This design was run with modified .lib files in place of the original ASAP7 PDK's. Gate delays, capacitances and power were changed (see the excerpt below), so these are not the results of the original ASAP7. The PDK's .lef, .gds and wire RC files are unchanged.

## src/rtl/gcd_pkg.sv

```systemverilog
// Shared types and constants for the GCD job scheduler: FSM states,
// requester count, operand and timeout-counter widths.
package gcd_pkg;

   localparam int NREQ  = 4;
   localparam int OP_W  = 8;
   localparam int TMO_W = 10;

   typedef enum logic [2:0] {
      IDLE,
      RUN,
      REL,
      BYP,
      RESP
   } state_t;

   function automatic logic [NREQ-1:0] onehot(input logic [1:0] idx);
      logic [NREQ-1:0] v;
      v      = '0;
      v[idx] = 1'b1;
      return v;
   endfunction

endpackage

```

## src/rtl/gcd_sched_if.sv

```systemverilog
// Requester and engine signals of the GCD scheduler. The scheduler itself
// uses the slave view; the surrounding requesters/engine use the master view.
interface gcd_sched_if;
   import gcd_pkg::*;

   logic [NREQ-1:0]      req;
   logic [NREQ*OP_W-1:0] req_p;
   logic [NREQ*OP_W-1:0] req_q;
   logic [NREQ-1:0]      ack;
   logic [OP_W-1:0]      res;
   logic                 res_err;
   logic [NREQ-1:0]      res_valid;
   logic                 busy;
   logic                 eng_start;
   logic [OP_W-1:0]      eng_p;
   logic [OP_W-1:0]      eng_q;
   logic [OP_W-1:0]      eng_r;
   logic                 eng_done;
   logic                 eng_abort;

   modport slave (
      input  req, req_p, req_q, eng_r, eng_done,
      output ack, res, res_err, res_valid, busy, eng_start, eng_p, eng_q, eng_abort
   );

   modport master (
      output req, req_p, req_q, eng_r, eng_done,
      input  ack, res, res_err, res_valid, busy, eng_start, eng_p, eng_q, eng_abort
   );

endinterface

```

## src/rtl/rr_arb4.sv

```systemverilog
// Four-way round-robin selector: the first active request at or after ptr
// (wrapping) wins. Purely combinational.
module rr_arb4
   import gcd_pkg::*;
(
   input  logic [NREQ-1:0] req,
   input  logic [1:0]      ptr,
   output logic [NREQ-1:0] grant,
   output logic [1:0]      idx,
   output logic            any
);

   logic [NREQ-1:0] rot;
   logic [1:0]      off;

   // rot[k] is the requester k places after ptr
   genvar gi;
   generate
      for (gi = 0; gi < NREQ; gi++) begin : g_rot
         assign rot[gi] = req[2'(ptr + 2'(gi))];
      end
   endgenerate

   always_comb begin
      off = 2'd0;
      for (int i = NREQ - 1; i >= 0; i--) begin
         if (rot[i]) begin
            off = 2'(i);
         end
      end
   end

   assign any   = |req;
   assign idx   = ptr + off;
   assign grant = any ? onehot(idx) : '0;

endmodule

```

## src/rtl/gcd_sched.sv

```systemverilog
// Round-robin scheduler that serialises GCD jobs from four requesters onto one
// external engine, with a zero-operand bypass and an engine-hang timeout.
module gcd_sched #(
   parameter int NREQ    = 4,
   parameter int TIMEOUT = 1023
) (
   input logic        clk,
   input logic        rst,
   gcd_sched_if.slave bus
);
   import gcd_pkg::state_t;
   import gcd_pkg::IDLE;
   import gcd_pkg::RUN;
   import gcd_pkg::REL;
   import gcd_pkg::BYP;
   import gcd_pkg::RESP;
   import gcd_pkg::OP_W;
   import gcd_pkg::TMO_W;
   import gcd_pkg::onehot;

   localparam logic [TMO_W-1:0] TMO_LAST = TMO_W'(TIMEOUT - 1);

   state_t          state_reg, state_next;
   logic [1:0]      ptr_reg, owner_reg;
   logic [OP_W-1:0] op_p_reg, op_q_reg, res_reg;
   logic            err_reg;
   logic [TMO_W-1:0] tmo_cnt_reg;
   logic [NREQ-1:0] ack_reg, res_valid_reg;

   logic [NREQ-1:0] arb_grant;
   logic [1:0]      arb_idx;
   logic            arb_any;
   logic [OP_W-1:0] p_arr [NREQ];
   logic [OP_W-1:0] q_arr [NREQ];
   logic [OP_W-1:0] sel_p, sel_q;
   logic            tmo_hit, eng_start_c, eng_abort_c, busy_c;

   rr_arb4 u_arb (
      .req   (bus.req),
      .ptr   (ptr_reg),
      .grant (arb_grant),
      .idx   (arb_idx),
      .any   (arb_any)
   );

   genvar gi;
   generate
      for (gi = 0; gi < NREQ; gi++) begin : g_ops
         assign p_arr[gi] = bus.req_p[gi*OP_W +: OP_W];
         assign q_arr[gi] = bus.req_q[gi*OP_W +: OP_W];
      end
   endgenerate

   assign sel_p = p_arr[arb_idx];
   assign sel_q = q_arr[arb_idx];

   always_comb begin
      state_next  = state_reg;
      eng_start_c = 1'b0;
      eng_abort_c = 1'b0;
      busy_c      = (state_reg != IDLE);
      tmo_hit     = (tmo_cnt_reg == TMO_LAST);
      case (state_reg)
         IDLE: begin
            if (arb_any) begin
               state_next = (sel_p == '0 || sel_q == '0) ? BYP : RUN;
            end
         end
         RUN: begin
            eng_start_c = 1'b1;
            if (bus.eng_done) begin
               state_next = REL;
            end else if (tmo_hit) begin
               eng_abort_c = 1'b1;
               state_next  = REL;
            end
         end
         // 4-phase return: engine must drop done before the next job may start
         REL: begin
            if (!bus.eng_done) begin
               state_next = RESP;
            end
         end
         BYP:     state_next = RESP;
         RESP:    state_next = IDLE;
         default: state_next = IDLE;
      endcase
   end

   always_ff @(posedge clk) begin
      if (rst) begin
         state_reg     <= IDLE;
         ptr_reg       <= 2'd0;
         owner_reg     <= 2'd0;
         op_p_reg      <= '0;
         op_q_reg      <= '0;
         res_reg       <= '0;
         err_reg       <= 1'b0;
         tmo_cnt_reg   <= '0;
         ack_reg       <= '0;
         res_valid_reg <= '0;
      end else begin
         state_reg     <= state_next;
         ack_reg       <= '0;
         res_valid_reg <= '0;
         case (state_reg)
            IDLE: begin
               if (arb_any) begin
                  ack_reg     <= arb_grant;
                  owner_reg   <= arb_idx;
                  op_p_reg    <= sel_p;
                  op_q_reg    <= sel_q;
                  ptr_reg     <= arb_idx + 2'd1;
                  tmo_cnt_reg <= '0;
                  err_reg     <= 1'b0;
               end
            end
            RUN: begin
               tmo_cnt_reg <= tmo_cnt_reg + 1'b1;
               if (bus.eng_done) begin
                  res_reg <= bus.eng_r;
               end else if (tmo_hit) begin
                  res_reg <= '0;
                  err_reg <= 1'b1;
               end
            end
            // gcd(0,x)=x and gcd(0,0)=0 both reduce to a bitwise OR
            BYP:  res_reg       <= op_p_reg | op_q_reg;
            RESP: res_valid_reg <= onehot(owner_reg);
            default: ;
         endcase
      end
   end

   assign bus.ack       = ack_reg;
   assign bus.res       = res_reg;
   assign bus.res_err   = err_reg;
   assign bus.res_valid = res_valid_reg;
   assign bus.busy      = busy_c;
   assign bus.eng_start = eng_start_c;
   assign bus.eng_abort = eng_abort_c;
   assign bus.eng_p     = (state_reg == RUN) ? op_p_reg : '0;
   assign bus.eng_q     = (state_reg == RUN) ? op_q_reg : '0;

endmodule

```

## src/flat_wrapper.sv

```systemverilog
// flat-port wrapper written by rule: the top's interface ports become plain ports
module gcd_sched_flat import gcd_pkg::state_t; import gcd_pkg::IDLE; import gcd_pkg::RUN; import gcd_pkg::REL; import gcd_pkg::BYP; import gcd_pkg::RESP; import gcd_pkg::OP_W; import gcd_pkg::TMO_W; import gcd_pkg::onehot;
#(
   parameter int NREQ    = 4,
   parameter int TIMEOUT = 1023
)
  (clk, rst, bus_req, bus_req_p, bus_req_q, bus_eng_r, bus_eng_done, bus_ack, bus_res, bus_res_err, bus_res_valid, bus_busy, bus_eng_start, bus_eng_p, bus_eng_q, bus_eng_abort);
  gcd_sched_if bus_i ();
  input logic clk;
  input logic rst;
  input wire logic [$bits(bus_i.req)-1:0] bus_req;
  input wire logic [$bits(bus_i.req_p)-1:0] bus_req_p;
  input wire logic [$bits(bus_i.req_q)-1:0] bus_req_q;
  input wire logic [$bits(bus_i.eng_r)-1:0] bus_eng_r;
  input wire logic [$bits(bus_i.eng_done)-1:0] bus_eng_done;
  output wire logic [$bits(bus_i.ack)-1:0] bus_ack;
  output wire logic [$bits(bus_i.res)-1:0] bus_res;
  output wire logic [$bits(bus_i.res_err)-1:0] bus_res_err;
  output wire logic [$bits(bus_i.res_valid)-1:0] bus_res_valid;
  output wire logic [$bits(bus_i.busy)-1:0] bus_busy;
  output wire logic [$bits(bus_i.eng_start)-1:0] bus_eng_start;
  output wire logic [$bits(bus_i.eng_p)-1:0] bus_eng_p;
  output wire logic [$bits(bus_i.eng_q)-1:0] bus_eng_q;
  output wire logic [$bits(bus_i.eng_abort)-1:0] bus_eng_abort;
  assign bus_i.req = bus_req;
  assign bus_i.req_p = bus_req_p;
  assign bus_i.req_q = bus_req_q;
  assign bus_i.eng_r = bus_eng_r;
  assign bus_i.eng_done = bus_eng_done;
  assign bus_ack = bus_i.ack;
  assign bus_res = bus_i.res;
  assign bus_res_err = bus_i.res_err;
  assign bus_res_valid = bus_i.res_valid;
  assign bus_busy = bus_i.busy;
  assign bus_eng_start = bus_i.eng_start;
  assign bus_eng_p = bus_i.eng_p;
  assign bus_eng_q = bus_i.eng_q;
  assign bus_eng_abort = bus_i.eng_abort;
  gcd_sched #(.NREQ(NREQ), .TIMEOUT(TIMEOUT)) u_core (.clk(clk), .rst(rst), .bus(bus_i));
endmodule
```

## config.mk

```make
export PLATFORM = asap7
export DESIGN_NAME = gcd_sched_flat
export DESIGN_NICKNAME = d
export VERILOG_FILES = /design/src/rtl/gcd_pkg.sv /design/src/rtl/gcd_sched_if.sv /design/src/rtl/rr_arb4.sv /design/src/rtl/gcd_sched.sv /design/src/flat_wrapper.sv
export SDC_FILE = /design/constraint.sdc
export NUM_CORES = 1
export LEC_CHECK = 0
export BUFFER_PORTS_ARGS = -buffer_cell BUFx2_ASAP7_75t_R
export CORE_MARGIN = 1
export CORE_UTILIZATION = 48
export CORNER = TC
export CTS_CLUSTER_DIAMETER = 20
export DETAILED_ROUTE_END_ITERATION = 10
export PLACE_DENSITY = 0.84
export SETUP_SLACK_MARGIN = 30.0
export SLEW_MARGIN = 30
export SYNTH_ARGS = -nofsm -noshare
export SYNTH_HDL_FRONTEND = slang
export SYNTH_SLANG_ARGS = --single-unit
export TC_NLDM_LIB_FILES = /design/modified/asap7sc7p5t_AO_RVT_TT_nldm_211120.lib /design/modified/asap7sc7p5t_INVBUF_RVT_TT_nldm_220122.lib /design/modified/asap7sc7p5t_OA_RVT_TT_nldm_211120.lib /design/modified/asap7sc7p5t_SIMPLE_RVT_TT_nldm_211120.lib /design/modified/asap7sc7p5t_SEQ_RVT_TT_nldm_220123.lib
```

## constraint.sdc

```tcl
# times in ps, capacitances in fF
create_clock -name clk -period 490 [get_ports clk]
set_input_delay 98 -clock clk [delete_from_list [all_inputs] [get_ports clk]]
set_output_delay 98 -clock clk [all_outputs]
set_load 2 [all_outputs]
```

## asap7_excerpts/config.mk

```make
# From asap7/config.mk (excerpt)
# A value set with ?= is a default, which the design's own settings replace.
export DONT_USE_CELLS          = *x1p*_ASAP7* *xp*_ASAP7*
export DONT_USE_CELLS          += SDF* ICG*
export IO_PLACER_H             ?= M4
export IO_PLACER_V             ?= M5
export PLACE_DENSITY ?= 0.60
export MIN_ROUTING_LAYER       ?= M2
export MIN_CLK_ROUTING_LAYER   ?= M4
export MAX_ROUTING_LAYER       ?= M7
```

## asap7_excerpts/tech.lef

```lef
# From asap7/lef/asap7_tech_1x_201209.lef (excerpt)
LAYER M2
  TYPE ROUTING ;
  DIRECTION HORIZONTAL ;
  WIDTH 0.018 ;
  PITCH 0.045 0.036 ;
END M2
LAYER M3
  TYPE ROUTING ;
  DIRECTION VERTICAL ;
  PITCH 0.036 ;
  WIDTH 0.018 ;
END M3
LAYER M4
  TYPE ROUTING ;
  DIRECTION HORIZONTAL ;
  PITCH 0.048 ;
  WIDTH 0.024 ;
END M4
LAYER M5
  TYPE ROUTING ;
  DIRECTION VERTICAL ;
  PITCH 0.048 ;
  WIDTH 0.024 ;
END M5
LAYER M6
  TYPE ROUTING ;
  DIRECTION HORIZONTAL ;
  PITCH 0.064 ;
  WIDTH 0.032 ;
END M6
LAYER M7
  TYPE ROUTING ;
  DIRECTION VERTICAL ;
  PITCH 0.064 ;
  WIDTH 0.032 ;
  TYPE ROUTING ;
  DIRECTION VERTICAL ;
END M7
# From asap7/lef/asap7sc7p5t_28_R_1x_220121a.lef (excerpt)
SITE asap7sc7p5t
  CLASS CORE ;
  SIZE 0.054 BY 0.270 ;
END asap7sc7p5t
```

## asap7_excerpts/setRC.tcl

```tcl
# From asap7/setRC.tcl (excerpt)
# kohm/um and fF/um, for estimates until the routed wires are extracted.
set_layer_rc -layer M2 -resistance 4.62311E-02 -capacitance 1.84542E-01
set_layer_rc -layer M3 -resistance 3.63251E-02 -capacitance 1.53955E-01
set_layer_rc -layer M4 -resistance 2.03083E-02 -capacitance 1.89434E-01
set_layer_rc -layer M5 -resistance 1.93005E-02 -capacitance 1.71593E-01
set_layer_rc -layer M6 -resistance 1.18619E-02 -capacitance 1.76146E-01
set_layer_rc -layer M7 -resistance 1.25311E-02 -capacitance 1.47030E-01
set_wire_rc -signal -resistance 3.23151E-02 -capacitance 1.73323E-01
set_wire_rc -clock -resistance 5.13971E-02 -capacitance 1.44549E-01
```

## asap7_excerpts/modified/cells.lib

```liberty
/* modified .lib: these are not the original PDK's values */
/* Excerpt of the modified library that the flow read. It holds, for a selection of cell families,
   the type with the most instances after synthesis of the first run. Some cells of the worst setup
   path after layout of the first run are included. Delay tables are given for some arcs of that
   path, cut to the rows and columns near its slews and loads. Where several tables fit an arc's
   edges, the slowest sets its delay; tables that set no delay on this path are left out. The other
   tables are samples, cut to their first index points. All files have the units and conditions of
   the first. Other cells, attributes and tables are omitted. */
/* /design/modified/asap7sc7p5t_AO_RVT_TT_nldm_211120.lib (modified) */
library (asap7sc7p5t_AO_RVT_TT_nldm_211120) {
  delay_model : table_lookup;
  capacitive_load_unit (1,ff);
  leakage_power_unit : "1pW";
  time_unit : "1ps";
  voltage_unit : "1V";
  nom_voltage : 0.7;
  lu_table_template (delay_template_7x7_x1) {
    variable_1 : input_net_transition;
    variable_2 : total_output_net_capacitance;
  }
  power_lut_template (power_template_7x7_x1) {
    variable_1 : input_transition_time;
    variable_2 : total_output_net_capacitance;
  }
  cell (AO32x1_ASAP7_75t_R) {
    area : 0.11664;
    pin (Y) {
      direction : output;
      function : "(A1 * A2 * A3) + (B1 * B2)";
      max_capacitance : 46.08;
      timing () {
        related_pin : "A1";
        timing_sense : positive_unate;
        timing_type : combinational;
        when : "(A2 * A3 * B1 * !B2)";
        cell_rise (delay_template_7x7_x1) {
          index_1 ("40, 80");
          index_2 ("0.72, 1.44, 2.88");
          values ( \
            "47.1379, 52.7962, 62.4896", \
            "57.275, 62.9653, 72.825" \
          );
        }
      }
    }
    pin (A1) {
      direction : input;
      capacitance : 0.537567;
    }
    pin (A2) {
      direction : input;
      capacitance : 0.446053;
    }
    pin (A3) {
      direction : input;
      capacitance : 0.4979;
    }
    pin (B1) {
      direction : input;
      capacitance : 0.474065;
    }
    pin (B2) {
      direction : input;
      capacitance : 0.429212;
    }
  }
  cell (AOI21x1_ASAP7_75t_R) {
    area : 0.11664;
    leakage_power () {
      value : 292.006;
    }
    pin (Y) {
      direction : output;
      function : "(!A1 * !B) + (!A2 * !B)";
      max_capacitance : 23.04;
      internal_power () {
        related_pin : "B";
        when : "(!A1 * !A2)";
        rise_power (power_template_7x7_x1) {
          index_1 ("5, 10");
          index_2 ("0.36, 0.72");
          values ( \
            "0.131902, 0.133954", \
            "0.128914, 0.131467" \
          );
        }
      }
    }
    pin (A1) {
      direction : input;
      capacitance : 1.1904;
    }
    pin (A2) {
      direction : input;
      capacitance : 1.03072;
    }
    pin (B) {
      direction : input;
      capacitance : 1.21378;
    }
  }
}
/* /design/modified/asap7sc7p5t_INVBUF_RVT_TT_nldm_220122.lib (modified) */
library (asap7sc7p5t_INVBUF_RVT_TT_nldm_211120) {
  lu_table_template (delay_template_7x7_x1) {
    variable_1 : input_net_transition;
    variable_2 : total_output_net_capacitance;
  }
  cell (BUFx2_ASAP7_75t_R) {
    area : 0.0729;
    leakage_power () {
      value : 199.182;
    }
    pin (Y) {
      direction : output;
      function : "A";
      max_capacitance : 92.16;
      timing () {
        related_pin : "A";
        timing_sense : positive_unate;
        timing_type : combinational;
        cell_rise (delay_template_7x7_x1) {
          index_1 ("40, 80");
          index_2 ("5.76, 11.52");
          values ( \
            "63.4802, 83.2375", \
            "76.2917, 96.1552" \
          );
        }
      }
    }
    pin (A) {
      direction : input;
      capacitance : 0.528936;
    }
  }
  cell (INVx1_ASAP7_75t_R) {
    area : 0.04374;
    leakage_power () {
      value : 110.503;
    }
    pin (Y) {
      direction : output;
      function : "!A";
      max_capacitance : 46.08;
      timing () {
        related_pin : "A";
        timing_sense : negative_unate;
        timing_type : combinational;
        cell_rise (delay_template_7x7_x1) {
          index_1 ("5, 10, 20");
          index_2 ("0.72, 1.44");
          values ( \
            "9.80815, 13.9746", \
            "12.3531, 16.4946", \
            "16.4623, 21.6814" \
          );
        }
      }
    }
    pin (A) {
      direction : input;
      capacitance : 0.650924;
    }
  }
}
/* /design/modified/asap7sc7p5t_OA_RVT_TT_nldm_211120.lib (modified) */
library (asap7sc7p5t_OA_RVT_TT_nldm_211120) {
  lu_table_template (delay_template_7x7_x1) {
    variable_1 : input_net_transition;
    variable_2 : total_output_net_capacitance;
  }
  cell (OA211x2_ASAP7_75t_R) {
    area : 0.11664;
    leakage_power () {
      value : 361.257;
    }
    pin (Y) {
      direction : output;
      function : "(A1 * B * C) + (A2 * B * C)";
      max_capacitance : 92.16;
    }
    pin (A1) {
      direction : input;
      capacitance : 0.47833;
    }
    pin (A2) {
      direction : input;
      capacitance : 0.50657;
    }
    pin (B) {
      direction : input;
      capacitance : 0.385936;
    }
    pin (C) {
      direction : input;
      capacitance : 0.396365;
    }
  }
  cell (OA21x2_ASAP7_75t_R) {
    area : 0.10206;
    pin (Y) {
      direction : output;
      function : "(A1 * B) + (A2 * B)";
      max_capacitance : 92.16;
      timing () {
        related_pin : "B";
        timing_sense : positive_unate;
        timing_type : combinational;
        when : "(A1 * !A2)";
        cell_rise (delay_template_7x7_x1) {
          index_1 ("20, 40");
          index_2 ("1.44, 2.88, 5.76");
          values ( \
            "39.1102, 44.7989, 54.69", \
            "45.4076, 51.1653, 61.1432" \
          );
        }
      }
    }
    pin (A1) {
      direction : input;
      capacitance : 0.54359;
    }
    pin (A2) {
      direction : input;
      capacitance : 0.573193;
    }
    pin (B) {
      direction : input;
      capacitance : 0.561201;
    }
  }
}
/* /design/modified/asap7sc7p5t_SIMPLE_RVT_TT_nldm_211120.lib (modified) */
library (asap7sc7p5t_SIMPLE_RVT_TT_nldm_211120) {
  lu_table_template (delay_template_7x7_x1) {
    variable_1 : input_net_transition;
    variable_2 : total_output_net_capacitance;
  }
  power_lut_template (power_template_7x7_x1) {
    variable_1 : input_transition_time;
    variable_2 : total_output_net_capacitance;
  }
  cell (AND3x1_ASAP7_75t_R) {
    area : 0.08748;
    leakage_power () {
      value : 193.459;
    }
    pin (Y) {
      direction : output;
      function : "(A * B * C)";
      max_capacitance : 46.08;
    }
    pin (A) {
      direction : input;
      capacitance : 0.60155;
    }
    pin (B) {
      direction : input;
      capacitance : 0.564075;
    }
    pin (C) {
      direction : input;
      capacitance : 0.563336;
    }
  }
  cell (AND4x1_ASAP7_75t_R) {
    area : 0.10206;
    pin (Y) {
      direction : output;
      function : "(A * B * C * D)";
      max_capacitance : 46.08;
      timing () {
        related_pin : "D";
        timing_sense : positive_unate;
        timing_type : combinational;
        cell_rise (delay_template_7x7_x1) {
          index_1 ("20, 40");
          index_2 ("0.72, 1.44, 2.88");
          values ( \
            "40.3898, 45.6228, 54.413", \
            "43.6668, 48.969, 57.7899" \
          );
        }
      }
    }
    pin (A) {
      direction : input;
      capacitance : 0.606512;
    }
    pin (B) {
      direction : input;
      capacitance : 0.563571;
    }
    pin (C) {
      direction : input;
      capacitance : 0.56029;
    }
    pin (D) {
      direction : input;
      capacitance : 0.579135;
    }
  }
  cell (MAJx2_ASAP7_75t_R) {
    area : 0.13122;
    leakage_power () {
      value : 397.215;
    }
    pin (Y) {
      direction : output;
      function : "(A * B) + (A * C) + (B * C)";
      max_capacitance : 92.16;
      timing () {
        related_pin : "A";
        timing_sense : positive_unate;
        timing_type : combinational;
        cell_rise (delay_template_7x7_x1) {
          index_1 ("5, 10, 20");
          index_2 ("1.44, 2.88");
          values ( \
            "27.4762, 32.3518", \
            "29.3465, 34.2124", \
            "33.4478, 38.2947" \
          );
        }
      }
    }
    pin (A) {
      direction : input;
      capacitance : 0.627499;
    }
    pin (B) {
      direction : input;
      capacitance : 1.1841;
    }
    pin (C) {
      direction : input;
      capacitance : 1.00696;
    }
  }
  cell (NAND2x1_ASAP7_75t_R) {
    area : 0.08748;
    leakage_power () {
      value : 151.451;
    }
    pin (Y) {
      direction : output;
      function : "(!A) + (!B)";
      max_capacitance : 46.08;
      timing () {
        related_pin : "A";
        timing_sense : negative_unate;
        timing_type : combinational;
        cell_rise (delay_template_7x7_x1) {
          index_1 ("5, 10");
          index_2 ("0.72, 1.44, 2.88");
          values ( \
            "16.1883, 20.8124, 29.8316", \
            "18.8643, 23.6402, 32.6293" \
          );
        }
      }
      internal_power () {
        related_pin : "B";
        rise_power (power_template_7x7_x1) {
          index_1 ("5, 10");
          index_2 ("0.72, 1.44");
          values ( \
            "0.170628, 0.177415", \
            "0.163915, 0.169233" \
          );
        }
      }
    }
    pin (A) {
      direction : input;
      capacitance : 0.891165;
    }
    pin (B) {
      direction : input;
      capacitance : 0.891298;
    }
  }
  cell (NOR2x1_ASAP7_75t_R) {
    area : 0.08748;
    leakage_power () {
      value : 146.892;
    }
    pin (Y) {
      direction : output;
      function : "(!A * !B)";
      max_capacitance : 46.08;
      timing () {
        related_pin : "A";
        timing_sense : negative_unate;
        timing_type : combinational;
        cell_rise (delay_template_7x7_x1) {
          index_1 ("5, 10, 20");
          index_2 ("0.72, 1.44");
          values ( \
            "11.0154, 14.3454", \
            "12.8, 16.1562", \
            "15.6334, 19.3681" \
          );
        }
      }
    }
    pin (A) {
      direction : input;
      capacitance : 0.911238;
    }
    pin (B) {
      direction : input;
      capacitance : 0.925634;
    }
  }
  cell (OR2x2_ASAP7_75t_R) {
    area : 0.08748;
    pin (Y) {
      direction : output;
      function : "(A) + (B)";
      max_capacitance : 92.16;
      timing () {
        related_pin : "A";
        timing_sense : positive_unate;
        timing_type : combinational;
        cell_rise (delay_template_7x7_x1) {
          index_1 ("40, 80, 160");
          index_2 ("1.44, 2.88, 5.76");
          values ( \
            "37.3005, 41.5731, 49.2074", \
            "47.5681, 51.9879, 59.6899", \
            "61.6532, 66.4421, 74.3893" \
          );
        }
      }
    }
    pin (A) {
      direction : input;
      capacitance : 0.50165;
    }
    pin (B) {
      direction : input;
      capacitance : 0.515556;
    }
  }
  cell (OR3x1_ASAP7_75t_R) {
    area : 0.08748;
    leakage_power () {
      value : 127.435;
    }
    pin (Y) {
      direction : output;
      function : "(A) + (B) + (C)";
      max_capacitance : 46.08;
    }
    pin (A) {
      direction : input;
      capacitance : 0.585594;
    }
    pin (B) {
      direction : input;
      capacitance : 0.547531;
    }
    pin (C) {
      direction : input;
      capacitance : 0.547815;
    }
  }
}
/* /design/modified/asap7sc7p5t_SEQ_RVT_TT_nldm_220123.lib (modified) */
library (asap7sc7p5t_SEQ_RVT_TT_nldm_220123) {
  lu_table_template (delay_template_7x7) {
    variable_1 : input_net_transition;
    variable_2 : total_output_net_capacitance;
  }
  power_lut_template (passive_power_template_7x1) {
    variable_1 : input_transition_time;
  }
  cell (DFFHQNx1_ASAP7_75t_R) {
    area : 0.2916;
    leakage_power () {
      value : 259.603;
    }
    pin (QN) {
      direction : output;
      function : "IQN";
      max_capacitance : 46.08;
    }
    pin (CLK) {
      direction : input;
      capacitance : 0.550694;
      internal_power () {
        when : "(!D * !QN)";
        fall_power (passive_power_template_7x1) {
          index_1 ("5, 10");
          values ( \
            "0.539407, 0.536181" \
          );
        }
      }
    }
    pin (D) {
      direction : input;
      capacitance : 0.648234;
    }
    ff (IQN,IQNN) {
      clocked_on : "CLK";
      next_state : "!D";
    }
  }
  cell (DFFHQNx2_ASAP7_75t_R) {
    area : 0.30618;
    pin (QN) {
      direction : output;
      function : "IQN";
      max_capacitance : 92.16;
      timing () {
        related_pin : "CLK";
        timing_sense : non_unate;
        timing_type : rising_edge;
        cell_rise (delay_template_7x7) {
          index_1 ("80, 160");
          index_2 ("5.76, 11.52, 23.04");
          values ( \
            "117.901, 137.421, 170.813", \
            "131.726, 151.254, 184.636" \
          );
        }
      }
    }
    pin (CLK) {
      direction : input;
      capacitance : 0.550836;
    }
    pin (D) {
      direction : input;
      capacitance : 0.648474;
    }
    ff (IQN,IQNN) {
      clocked_on : "CLK";
      next_state : "!D";
    }
  }
}
```

Results with the modified .lib:
### After elaboration in Yosys (flattened, before gate mapping)

Cells that the tools add are included.
W data, S select, Z words.

* add/subtract/negate cells: 6
* $lt $le $gt $ge: 9
* eq/ne operators: 10
* mux-type cells: 43
* bitwise operators: 5
* reductions and logical operators: 17

Operator list (count)
* $mux W8: 8
* $bmux W8 S2: 2
* $pmux W10 S2: 1
* $lt A2 B3 Y1 const B: 6
* $logic_not A8 Y1: 2
* $pmux W8 S2: 1
* $mux W1: 13
* $mux W3: 4
* $pmux W3 S4: 1
* $add A10 B1 Y10 const B: 1
* $eq A10 B10 Y1 const B: 1
* $mux W10: 1
* $mux W2: 5
* $bmux W1 S2: 4
* $or A8 B8 Y8: 1
* $eq A3 B2 Y1 const B: 2
* $ne A2 B2 Y1 const B: 3
* $reduce_and A2 Y1: 3
* $add A2 B1 Y2 const B: 2
* $add A2 B2 Y2 const B: 2
* $demux W1 S2: 2
* $ge A2 B1 Y1 const B: 2
* $reduce_and A4 Y1: 1
* $reduce_bool A2 Y1: 2
* other kinds (17): 20

* register bits: 50
* input bits: 79
* output and inout bits: 36

### Depth between registers and ports, before layout

Gate-level depths: netlist of the first run.

* depth in word-level cells: 17
* mapped depth: 11

### Hierarchy

Synthesis of the first run repeated with hierarchy kept, for this count alone.

* cells, all modules: 455
* area total of the unflattened synthesis: 49.747 µm²

Modules (own cells, without submodules)
* gcd_sched: instances 1, cells each 417, area each 45.723 µm², sequential area each 14.580 µm²
* rr_arb4: instances 1, cells each 38, area each 4.024 µm², sequential area each 0.000 µm²

### Least setup slack after synthesis of the first run

No wires, ideal clock.

* kind: input port to flip-flop
* start point: input bus_req[2]
* end point: register u_core.state_reg[1]
* library setup time: 29.2 ps
* arrival time: 510.6 ps
* data required time: 460.8 ps
* slack: -49.8 ps
* stages on the path: 10
* cell sequence: BUFx6f AOI21x1 OA222x2 OA21x2 BUFx6f BUFx2 AO32x1 AND4x1 AO22x1 AO32x1

* cells in the longest elaborated chain, start to end: 16

Ends and longest elaborated chain
* from (decl): RTL line flat_wrapper.sv:11 `input wire logic [$bits(bus_i.req)-1:0] bus_req;`
* $bmux W1 S2: RTL line rr_arb4.sv:20 `assign rot[gi] = req[2'(ptr + 2'(gi))];`
* $mux W1 (implied by the code): RTL line rr_arb4.sv:20
* $mux W2 (4 in a row): RTL line rr_arb4.sv:27 `if (rot[i]) begin`
* $add A2 B2 Y2: RTL line rr_arb4.sv:34 `assign idx = ptr + off;`
* $not A2 Y3 (implied by the code): RTL line gcd_sched.sv:54, gcd_sched.sv:55
* $bmux W8 S2 (on tied branches): RTL line gcd_sched.sv:54, gcd_sched.sv:55
* $mux W8 (on tied branches) (2 in a row): RTL line gcd_sched.sv:54, gcd_sched.sv:55
* $logic_not A8 Y1: RTL line gcd_sched.sv:66 `state_next = (sel_p == '0 || sel_q == '0) ? BYP : RUN;`
* $logic_or A1 B1 Y1: RTL line gcd_sched.sv:66
* $mux W2: RTL line gcd_sched.sv:66
* $mux W3: RTL line gcd_sched.sv:65 `if (arb_any) begin`
* $pmux W3 S4: RTL line gcd_sched.sv:63 `case (state_reg)`
* to (signal assigned): RTL line gcd_sched.sv:103 `state_reg <= state_next;`
* to (decl): RTL line gcd_sched.sv:23 `state_t state_reg, state_next;`

Parallel ways exist; a longest one is shown, timed or not. The select of a mux whose other input is x is not followed.
A chain may end at the register's enable or synchronous reset.

### Worst setup path after layout of the first run

* start point: register u_core.ptr_reg[1]
* end point: register u_core.state_reg[1]

* cells in the longest elaborated chain, start to end: 17

Ends and longest elaborated chain
* from (decl): RTL line gcd_sched.sv:24 `logic [1:0] ptr_reg, owner_reg;`
* from (signal assigned): RTL line gcd_sched.sv:113 `ptr_reg <= arb_idx + 2'd1;`
* $add A2 B2 Y2: RTL line rr_arb4.sv:20
* $bmux W1 S2: RTL line rr_arb4.sv:20
* $mux W1 (implied by the code): RTL line rr_arb4.sv:20
* $mux W2 (4 in a row): RTL line rr_arb4.sv:27
* $add A2 B2 Y2 (*): RTL line rr_arb4.sv:34
* $not A2 Y3 (implied by the code) (*): RTL line gcd_sched.sv:54, gcd_sched.sv:55
* $bmux W8 S2 (on tied branches): RTL line gcd_sched.sv:54, gcd_sched.sv:55
* $mux W8 (on tied branches) (2 in a row): RTL line gcd_sched.sv:54, gcd_sched.sv:55
* $logic_not A8 Y1: RTL line gcd_sched.sv:66
* $logic_or A1 B1 Y1 (*): RTL line gcd_sched.sv:66
* $mux W2 (*): RTL line gcd_sched.sv:66
* $mux W3 (*): RTL line gcd_sched.sv:65
* $pmux W3 S4 (*): RTL line gcd_sched.sv:63

Every way passes the cells marked *; elsewhere a longest branch is shown, timed or not. The select of a mux whose other input is x is not followed.

### Use of the excerpt's cells after synthesis of the first run

Cells by type
* NAND2x1: count 83, total area 7.261 µm²
* INVx1: count 57, total area 2.493 µm²
* DFFHQNx1: count 50, total area 14.580 µm²
* AOI21x1: count 32, total area 3.732 µm²
* OR3x1: count 26, total area 2.274 µm²
* AND3x1: count 23, total area 2.012 µm²
* OA211x2: count 22, total area 2.566 µm²
* AO32x1: count 17, total area 1.983 µm²
* BUFx2: count 16, total area 1.166 µm²
* OA21x2: count 13, total area 1.327 µm²
* NOR2x1: count 10, total area 0.875 µm²
* AND4x1: count 5, total area 0.510 µm²
* OR2x2: count 5, total area 0.437 µm²
* MAJx2: count 1, total area 0.131 µm²
* types not in the excerpt (16): count 55, total area 6.094 µm²
* all cells: count 415, total area 47.443 µm²

### Cell delays on the worst setup path of the routed design of the first run

Loads are pin plus wire capacitance. Wire resistance can move a delay away from a plain table lookup.

* kind: flip-flop to flip-flop
* launch clock arrival: 109.3 ps

Arcs
* DFFHQNx2: arc CLK -> QN, edge in and out rise -> rise, wire delay to the input 0.0 ps, slew at the input 86.3 ps, load 6.92 fF, arc delay 122.6 ps, output arrival 231.9 ps
* OR2x2: arc A -> Y, edge in and out rise -> rise, wire delay to the input 0.6 ps, slew at the input 64.5 ps, load 0.64 fF, arc delay 41.1 ps, output arrival 273.6 ps
* OA222x2: arc B1 -> Y, edge in and out rise -> rise, wire delay to the input 0.0 ps, slew at the input 11.8 ps, load 1.30 fF, arc delay 53.5 ps, output arrival 327.2 ps
* OA21x2: arc B -> Y, edge in and out rise -> rise, wire delay to the input 0.1 ps, slew at the input 23.8 ps, load 5.08 fF, arc delay 53.1 ps, output arrival 380.3 ps
* BUFx2: arc A -> Y, edge in and out rise -> rise, wire delay to the input 1.0 ps, slew at the input 44.8 ps, load 5.99 fF, arc delay 65.6 ps, output arrival 446.9 ps
* AO32x1: arc A1 -> Y, edge in and out rise -> rise, wire delay to the input 0.4 ps, slew at the input 53.6 ps, load 2.11 fF, arc delay 60.7 ps, output arrival 508.0 ps
* AND4x1: arc D -> Y, edge in and out rise -> rise, wire delay to the input 0.2 ps, slew at the input 38.2 ps, load 0.76 fF, arc delay 43.6 ps, output arrival 551.9 ps
* AO22x1: arc B2 -> Y, edge in and out rise -> rise, wire delay to the input 0.1 ps, slew at the input 18.9 ps, load 0.64 fF, arc delay 36.1 ps, output arrival 588.0 ps
* AO32x1: arc B1 -> Y, edge in and out rise -> rise, wire delay to the input 0.0 ps, slew at the input 17.4 ps, load 0.69 fF, arc delay 39.2 ps, output arrival 627.3 ps

* arrival time: 627.4 ps
* data required time: 580.8 ps
* slack: -46.6 ps

Results with the modified .lib:
==> results of run 1 <==
==> cells in the final DEF, fill, tap and decap left out, types with 2 or more instances in the layout <==
cell type and count:
BUFx2 101, AOI21x1 32, AND2x4 16, NOR2x1 10, OA211x2 22, BUFx3 45, INVx4 3, AO221x1 2
BUFx6f 28, OR5x1 3, OA21x2 13, OR3x2 2, OR2x2 5, OR4x1 3, NAND2x1 83, AO32x1 17
INVx1 51, AO21x1 7, AND4x1 5, OR3x1 25, AND2x2 2, AND3x1 22, INVx2 5, DFFHQNx1 49
OAI21x1 3
==> logic make-up (layout without fill, tap and decap cells) <==
logic type               after synthesis  in the layout  share of synthesized area [%]
adder cells (fa/ha/maj)                1              1                          0.277
flip-flops                            50             50                           30.7
AND/OR/NAND/NOR                      177            178                           33.1
AO/OA/AOI/OAI                        101            101                           24.4
buffers and inverters                 86            238                           11.5
==> worst paths after layout <==
check                                        start                                  to  slack [ps]  depth (start not counted)
setup reg to reg    u_core.ptr_reg[1]$_SDFFE_PP0P_    u_core.state_reg[1]$_SDFFE_PP0P_         -47                          8
setup / recovery    u_core.ptr_reg[1]$_SDFFE_PP0P_    u_core.state_reg[1]$_SDFFE_PP0P_         -47                          8
hold reg to reg   u_core.owner_reg[1]$_SDFFE_PP0P_  u_core.bus.res_valid[3]$_SDFF_PP0_          91                          2
hold / removal                                 rst  u_core.tmo_cnt_reg[8]$_SDFFE_PP0P_          35                          2
==> power by group through the flow <==
stage	Sequential [W]	Combinational [W]	Clock (W)
final	0.000160	0.000246	0.0000652
after global routing	0.000162	0.000257	0.0000682
after CTS	0.000160	0.000239	0.0000647
after detailed placement	0.000164	0.000211	0
after global placement	0.000164	0.000209	0
after floorplan	0.000162	0.000171	0
==> timing repair <==
item | 4_1_cts | 5_1_grt
gates resized for setup | 78 | 10
hold buffers | 0 | 0
pin swaps | 40 | 15
endpoints found under the setup margin | 46 | 46
setup buffers | 18 | 5
cloned | 4 | 0
==> cells in the mapped netlist, drive strengths merged <==
cell type,instances
AOI211,1
OA211,22
AO221,2
BUF,28
OA22,1
AOI21,32
NOR2,10
OA21,13
AO22,1
AND2,18
OR4,3
OR2,5
MAJ,1
NAND2,83
AND4,5
AND3,24
AO21,8
AO32,17
OA222,1
INV,58
DFFHQN,50
OR3,26
OAI21,3
OR5,3
==> metal layers <==
| metal | up-vias | part of all wire [%] |
|---|---|---|
| M4 | 89 | 11 |
| M2 | 2203 | 31 |
| M1 | 1707 | - |
| M5 | 0 | 7.1 |
| M3 | 309 | 50 |
| M6 | 0 | 0 |
| M7 | - | 0 |
==> cell type report <==
cell class | count | area (µm²) | area share [%]
clock buffer | 7 | 0.787 | 1.22
clock inverter | 1 | 0.102 | 0.158
inverter | 58 | 2.68 | 4.16
multi-input combinational | 280 | 28.6 | 44.3
sequential | 50 | 14.6 | 22.6
tap | 72 | 2.10 | 3.26
timing repair buffer | 170 | 15.5 | 24.0
timing repair inverter | 2 | 0.175 | 0.271
==> metrics by stage <==
step                      setup slack, ps  setup TNS (ps)  util, %  std cells
after global routing                -57.0           -1072     67.1        640
final                               -46.6            -679     67.1        640
after floorplan                     -32.7            -110        -        415
after global placement              -67.4            -625     61.1        606
after CTS                           -42.5            -517     66.5        636
after detailed placement            -77.8            -719     61.1        606
==> worst max-delay path: stages (launching register included) <==
cell      delay, ps
DFFHQNx2        123
OR2x2            41
OA222x2          53
OA21x2           53
BUFx2            66
AO32x1           61
AND4x1           44
AO22x1           36
AO32x1           39
==> summary.md, run 1 <==
| Metric | Value |
|---|---|
| Status | finished with violations |
| Failing checks | negative setup slack |
| Final Instance Area | 64.5 µm² |
| Worst vdd ir | 2.72 mV |
| Post-Syn Area | 47.4 µm² |
| Distinct cell type count after synthesis | 30 |
| Hold_ws | 34.9 ps |
| Seq pwr share | 34.0% |
| Power share of the clock group | 13.8% |
| CTS Buf Count | 5 |
| Clk_skew | about 12 ps |
| Overall Global Routing Usage | between 10% and 20% |
| Crit start category | flop |
| DRT iter0 DRCs | 140 |
| Vias in the first global route | approximately 4200 |
| Clock sink count | 50 |
| Die X | 11.9 µm |
| M2 wire length | 374 µm |
| Proportion of power drawn by combinational gates | 52.2% |
| DRC Markers | 0 |
| #FFs+latches synth | 50 |
| Mean number of vias per cell | 6.73 |
| Share of layout cells above drive strength 1 | 44.7% |
| Sequential share of the synthesized area | 30.7% |
| Count of final setup violators | 34 |
| Slew margin rel. | 37.1% |
| Grt M2 use | 21.0% |
| Area Growth Syn to Fin | 35.9% |
| ANT nets after route | 0 |
| Tmin final | about 540 ps |
| Clock tree buffer depth | 2 |
| Pin count of the biggest net entering global routing | 33 |
| DP Area | just under 60 µm² |
| Int Power | 0.000267 W |
| Post-synthesis cell count | 415 |
| Tightest Pin Transition | between 200 and 250 ps |
| Top-area cell type share of the netlist area | around 30% |
| Router iterations before antenna repair | 4 |
| Mean Syn Cell Area | 0.114 µm² |
| Max FFs per register | 10 |
| Pleak | approximately 100 nW |
| Max-cap violations | 0 |
| Final Cycle Share | 110% |
| Critical setup path kind | reg -> reg |
| Net Sw Power | 0.000204 W |
| ANT cells | 0 |
| Power after layout | 0.000471 W |
| Drt total wl | 1200 µm |
| Root Buffer | BUFx2 |
| Top post-synthesis cells by area | DFFHQNx1 (31%), NAND2x1 (15%), AOI21x1 (7.9%) |
| Fill cells | 474 |
| Row count | 36 |
| M4 WL | about 140 µm |
| Hold Vio Cnt, Final | 0 |
| Final slew viol count | 0 |
| Core ar. | 96.1 µm² |
| RSZ-0062 raised after global routing | true |
| Hold WC Path Type | in -> reg |
| Global-route wire length before repair | around 1900 µm |
| M3 Resource Use GR | 21.9% |
| Max FO, Critical Path | 8 |
| # port buffers | 114 |
| Die height | roughly 12 µm |
| I/O Pins | 115 |
| PD cells | around 7300 nW/µm² |
| Drt wl/cell | ~1.9 µm |
| Number of nets in the layout | 646 |
| CP Data Required Time | roughly 580 ps |
| Grt total ovfl | 0 |
| Vias | ~4300 |
| Synthesis Warnings | 1 |
| Most used routing layer | M3 |
| FMAX | about 1.9 GHz |
| M4 Use GR | ~2.8% |
| Cell accounting for the most synthesized area | DFFHQNx1 |
| CTS tree | done |
| Initial Utilization | between 40% and 50% |
| H-tree Lvls | 2 |
| CP Capture Type | flop |
| Routed wl M3 | slightly above 600 µm |
| GP Congestion | 0.558 |
| Post-Syn Nets | about 490 |
| Worst-Skew Late Latency | 112 ps |
| Final WS setup | -46.6 ps |
| HPWL reported at the end of detailed placement | 884 µm |
| Sw Ratio | between 40% and 50% |
| CP arrival | 627 ps |
| CTS clk-pin slew, worst paths | 88 ps |
| Die Footprint | 143 µm² |
Note: power is estimated with default switching activity, not from simulation.
==> inputs of run 2 (changes only) <==
PLACE_DENSITY = 0.79   (was 0.84)
SLEW_MARGIN = 20   (was 30)
SYNTH_HIERARCHICAL = 1   (was unset)
SYNTH_MINIMUM_KEEP_SIZE = 0   (was unset)
Results with the modified .lib:
==> summary.md, run 2 <==
| Metric | Value |
|---|---|
| CP cell instances | INVx3 -> NOR2x2 -> AO22x2 -> OA21x2 -> BUFx6f -> NAND2x1 -> OA211x2 -> AO21x1 -> AND4x1 -> AO22x1 -> AO32x1 |
| HPWL reported at the end of detailed placement | just under 900 µm |
| Number of nets in the layout | approximately 690 |
| Final slew viol count | 0 |
| Int Power | 0.000280 W |
| Max FFs per register | 10 |
| Sw Ratio | 41.8% |
| M2 wire length | between 400 and 500 µm |
| Cell accounting for the most synthesized area | DFFHQNx1 |
| Final WS setup | -81.8 ps |
| Vias in the first global route | roughly 4200 |
| Drt total wl | 1190 µm |
| Most frequent cells in the layout | BUFx2 (100), INVx1 (81), DFFHQNx1 (50), BUFx3 (47), NAND2x1 (46) |
| CP Data Required Time | 578 ps |
| Die X | 12.2 µm |
| Top post-synthesis cells by area | DFFHQNx1 (29%), OA211x2 (9.1%), NAND2x1 (8.6%) |
| RSZ-0062 raised after global routing | true |
| Max FO, Critical Path | 6 |
| Crit path buf inv count | 2 |
| Worst vdd ir | 2.86 mV |
| Die height | 12.2 µm |
| Most common cell after layout, fill and taps aside | BUFx2 |
| Prevailing post-synth register cell | DFFHQNx1 |
| DRT iter0 DRCs | 75 |
| Overall Global Routing Usage | under 10% |
| CP Capture Type | flop |
| Mean number of vias per cell | 6.46 |
| Crit start category | flop |
| Reg2reg end | u_core/state_reg[1]$_SDFFE_PP0P_ |
| Top-area cell type share of the netlist area | roughly 29% |
| Setup crit start | u_core/ptr_reg[1]$_SDFFE_PP0P_ |
| Tightest Pin Transition | 192 ps |
| Synthesis Warnings | 34 |
| Final core utilization | 66.8% |
| R2R Setup Slk | -82 ps |
| Synth cell count leaders | INVx1 (86), DFFHQNx1 (50), NAND2x1 (49) |
| Count of final setup violators | 35 |
| Most common cell in the synthesized netlist | INVx1 |
| Post-Syn Nets | about 530 |
| ANT nets after route | 0 |
| Fill cells | between 500 and 600 |
| Post-Syn Area | 49.7 µm² |
| Seq pwr share | 32.5% |
| Pin count of the biggest net entering global routing | 40 |
| Cell family with most CP delay | compound AO/OA/AOI/OAI gates |
| Clock tree buffer depth | 2 |
| Asr flop ratio synth | 0% |
| Pleak | between 100 and 150 nW |
| Hold Crit Start | rst |
| CP arrival | 660 ps |
| Core ar. | about 100 µm² |
| Distinct cell type count after synthesis | 37 |
| Final Instance Area | 67.7 µm² |
| DRC Markers | 0 |
| Net Sw Power | 0.000201 W |
| CTS tree | done |
| Worst r2r src | u_core/ptr_reg[1]$_SDFFE_PP0P_ |
| Tmin final | roughly 570 ps |
| Row count | 37 |
| Proportion of power drawn by combinational gates | a little over half |
| Initial Utilization | 49.1% |
| ANT cells | 0 |
| Status | finished with violations |
| Failing checks | negative setup slack |
| DP Area | approximately 60 µm² |
| #FFs+latches synth | 50 |
| Vias | 4446 |
| CTS Buf Count | 5 |
| Sequential share of the synthesized area | 29.3% |
| Final Cycle Share | 117% |
| Hold_ws | around 31 ps |
| Routed wl M3 | 564 µm |
| CP max-delay cell | DFFHQNx1 |
| Post-CTS Hold Fix Bufs | 0 |
| Worst-Skew Late Latency | 111 ps |
| Clk_skew | 13.8 ps |
| Post-synthesis cell count | 455 |
| FMAX | about 1.7 GHz |
| Root Buffer | BUFx2 |
| M4 WL | ~150 µm |
| GP Congestion | 0.529 |
| Global-route wire length before repair | roughly 1900 µm |
| Worst hold stages | 2 |
| Router iterations before antenna repair | 4 |
| Clock sink count | 50 |
| Grt total ovfl | 0 |
| Die Footprint | 148 µm² |
| CTS clk-pin slew, worst paths | 89 ps |
| Power share of the clock group | 13.3% |
| # port buffers | between 100 and 150 |
| Worst hold path endpoint | u_core/tmo_cnt_reg[2]$_SDFFE_PP0P_ |
| Pre-CTS setup slack | -93.0 ps |
| I/O Pins | 115 |
| Area Growth Syn to Fin | 36.2% |
| Mean Syn Cell Area | 0.109 µm² |
| Critical setup path kind | reg -> reg |
| Share of layout cells above drive strength 1 | 48.7% |
| Worst-case reg-to-reg path depth | 11 |
| Hold WC Path Type | in -> reg |
| Max-cap violations | 0 |
| H-tree Lvls | 2 |
| Power after layout | 0.000480 W |
| Max incr delay on CP | 100 ps |
| Drt wl/cell | 1.73 µm |
| PD cells | 7090 nW/µm² |
| Slew margin rel. | roughly two fifths |
| Hold Vio Cnt, Final | 0 |
[run 2: cell types whose count changed after synthesis, moves of 3 or more]
cell	delta
AOI21x1	-19
AO32x1	-16
INVx1	+29
AND3x2	+7
OA211x2	+17
OR3x1	-3
NOR2x1	+16
AO21x1	+32
NAND2x1	-34
[run 2: worst max path at each step]
stage,end,slack [ps],cells after the start
after floorplan,u_core/state_reg[1]$_SDFFE_PP0P_,-44,13
after detailed placement,u_core/state_reg[1]$_SDFFE_PP0P_,-93,11
after global routing,u_core/state_reg[1]$_SDFFE_PP0P_,-95,11
after CTS,u_core/state_reg[1]$_SDFFE_PP0P_,-77,11
after global placement,u_core/state_reg[1]$_SDFFE_PP0P_,-85,11
final,u_core/state_reg[1]$_SDFFE_PP0P_,-82,11
[run 2: per-stage QoR]
| step | instances | TNS [ps] |
|---|---|---|
| after floorplan | 455 | -259 |
| after global placement | 648 | -1139 |
| after detailed placement | 648 | -1261 |
| after CTS | 677 | -1469 |
| after global routing | 688 | -1932 |
| final | 688 | -1525 |
[run 2: area by class of cell]
| type | instances | area [µm²] | area share [%] |
|---|---|---|---|
| multi-input combinational | 284 | 29.1 | 43.0 |
| timing repair buffer | 177 | 16.3 | 24.0 |
| sequential | 50 | 14.6 | 21.5 |
| inverter | 93 | 4.45 | 6.56 |
| tap | 74 | 2.16 | 3.19 |
| clock buffer | 7 | 0.787 | 1.16 |
| timing repair inverter | 2 | 0.233 | 0.344 |
| clock inverter | 1 | 0.102 | 0.151 |
[run 2: power groups by stage]
stage / sequential, W / combinational, W / clock (W)
3_3_place_gp: 0.000160 / 0.000211 / 0
4_1_cts: 0.000156 / 0.000252 / 0.0000645
5_1_grt: 0.000157 / 0.000273 / 0.0000673
3_5_place_dp: 0.000161 / 0.000214 / 0
6_report: 0.000156 / 0.000260 / 0.0000639
2_1_floorplan: 0.000160 / 0.000172 / 0
[run 2: metal layers]
metal / GRT usage (%) / share of wire [%] / vias up
M1: - / - / 1805
M2: 20.2 / 35 / 2261
M3: 18.8 / 48 / 327
M4: 3.50 / 12 / 53
M5: 3.26 / 5.1 / 0
M6: 0 / 0 / 0
M7: 0 / 0 / -
[run 2: logic make-up (layout without fill, tap and decap cells)]
family	count (synthesis)	in the layout	synth area share [%]
compound gates	118	119	25.8
flops	50	50	29.3
buf+inv	123	280	15.3
simple gates	163	164	29.3
xor+xnor	1	1	0.322
[run 2: repair_timing]
| item | CTS | global route |
|---|---|---|
| setup buffers | 12 | 11 |
| pin swaps | 40 | 15 |
| setup endpoints to repair | 37 | 46 |
| resized for setup | 89 | 14 |
| gates cloned | 9 | 1 |
==> inputs of run 3 (changes only) <==
GPL_TIMING_DRIVEN = 0   (was unset)
RECOVER_POWER = 25   (was unset)
Results with the modified .lib:
==> summary.md, run 3 (synthesis results as in run 2) <==
| Metric | Value |
|---|---|
| Final Cycle Share | 117% |
| FMAX | 1.74 GHz |
| Fill cells | 511 |
| Hold_ws | ~29 ps |
| Global-route wire length before repair | between 1500 and 2000 µm |
| Grt total ovfl | 0 |
| GP Congestion | 0.551 |
| Drt total wl | 1200 µm |
| Overall Global Routing Usage | around a tenth |
| Most frequent cells in the layout | BUFx2 (108), INVx1 (82), DFFHQNx1 (50), NAND2x1 (41), AO21x1 (40) |
| Max FO, Critical Path | 7 |
| Critical setup path kind | reg -> reg |
| Status | finished with violations |
| Hold WC Path Type | in -> reg |
| Share of layout cells above drive strength 1 | 48.2% |
| Pre-CTS setup slack | -105 ps |
| Die Footprint | 148 µm² |
| Pin count of the biggest net entering global routing | 15 |
| Number of nets in the layout | about 700 |
| RSZ-0062 raised after global routing | true |
| DRT iter0 DRCs | just over 90 |
| I/O Pins | 115 |
| DRC Markers | 0 |
| Root Buffer | BUFx2 |
| Vias | 4335 |
| Setup TNS Final | -2053 ps |
| Tmin final | 573 ps |
| Count of final setup violators | 37 |
| ANT cells | 0 |
| Die height | 12.2 µm |
| Tightest Pin Transition | 96.0 ps |
| Die X | 12.2 µm |
| Mean number of vias per cell | 6.39 |
| Area Growth Syn to Fin | 38.2% |
| Clock sink count | 50 |
| Row count | 37 |
| R2R Setup Slk | -83 ps |
| ANT nets after route | 0 |
| HPWL reported at the end of detailed placement | ~910 µm |
| Worst vdd ir | 2.70 mV |
| Failing checks | negative setup slack |
| Max-cap violations | 0 |
| Worst-Skew Late Latency | 108 ps |
| CP arrival | 670 ps |
| Most common cell after layout, fill and taps aside | BUFx2 |
| # port buffers | 110 |
| CTS Buf Count | 5 |
| CTS clk-pin slew, worst paths | 85 ps |
| Crit start category | flop |
| Hold Vio Cnt, Final | 0 |
| CP Data Required Time | around 590 ps |
| Post-CTS Hold Fix Bufs | 0 |
| Vias in the first global route | 4145 |
| H-tree Lvls | 2 |
| Final slew viol count | 0 |
| Clock tree buffer depth | 2 |
| Slew margin rel. | a little over two thirds |
| CTS tree | done |
| Multi-input gate area | 29.3 µm² |
| CP Capture Type | flop |
| Sequential Area | roughly 15 µm² |
| Core ar. | 101 µm² |
| Final WS setup | -83.5 ps |
| Router iterations before antenna repair | 4 |
| Initial Utilization | 49.1% |
| PD cells | ~7000 nW/µm² |
| Clk_skew | 10.8 ps |
| Pleak | 111 nW |
| Max FFs per register | 10 |
| Drt wl/cell | 1.77 µm |
run 3: stage by stage:
| step | cells | total power [W] | area [µm²] | utilization (%) |
|---|---|---|---|---|
| 4_1_cts | 667 | 0.000460 | 66.4 | 65.5 |
| 5_1_grt | 678 | 0.000495 | 68.7 | 67.8 |
| 3_5_place_dp | 639 | 0.000372 | 60.2 | 59.4 |
| 2_1_floorplan | 455 | 0.000332 | 50.0 | - |
| 3_3_place_gp | 639 | 0.000369 | 60.2 | 59.4 |
| 6_report | 678 | 0.000479 | 68.7 | 67.8 |
run 3: what timing repair did:
item / 4_1_cts / 5_1_grt
gates cloned: 5 / 2
pin swaps: 8 / 11
gates resized for setup: 80 / 30
setup buffers: 15 / 10
setup endpoints to repair: 46 / 47
run 3: path summary, 6_finish.rpt:
| check | from | to | cells after the start |
|---|---|---|---|
| setup / recovery | u_core/ptr_reg[1]$_SDFFE_PP0P_ | u_core/state_reg[1]$_SDFFE_PP0P_ | 13 |
| hold / removal | rst | u_core/tmo_cnt_reg[7]$_SDFFE_PP0P_ | 2 |
| setup reg to reg | u_core/ptr_reg[1]$_SDFFE_PP0P_ | u_core/state_reg[1]$_SDFFE_PP0P_ | 13 |
| hold reg to reg | u_core/owner_reg[0]$_SDFFE_PP0P_ | u_core/bus.res_valid[2]$_SDFF_PP0_ | 1 |
run 3: worst max-delay path: stages (launching register included):
cell	delay [ps]
DFFHQNx1	92
INVx2	21
BUFx6f	42
NOR2x2	15
AO22x1	40
OA21x2	50
BUFx6f	54
BUFx12f	44
NOR2x1	15
AO21x1	25
AO21x1	38
AND4x1	42
AO22x1	38
AO32x1	38
run 3: final cells by class:
cell class	count	share of cell area, %
clock inverter	1	0.106
multi-input combinational	282	42.6
tap	74	3.14
sequential	50	21.2
clock buffer	7	0.891
buffer	30	6.30
timing repair buffer	141	19.3
inverter	93	6.41
run 3: power by group:
group	internal (W)	total, W	switching, W
clock network	0.0000140	0.0000559	0.0000419
logic	0.000122	0.000266	0.000144
registers	0.000142	0.000156	0.0000140
run 3: per-layer routing:
layer	wire length (µm)	vias up	GRT usage, %
M1	-	1781	-
M2	406	2203	19.9
M3	585	296	19.6
M4	155	55	3.50
M5	51	0	3.21
M6	0	0	0
M7	0	-	0
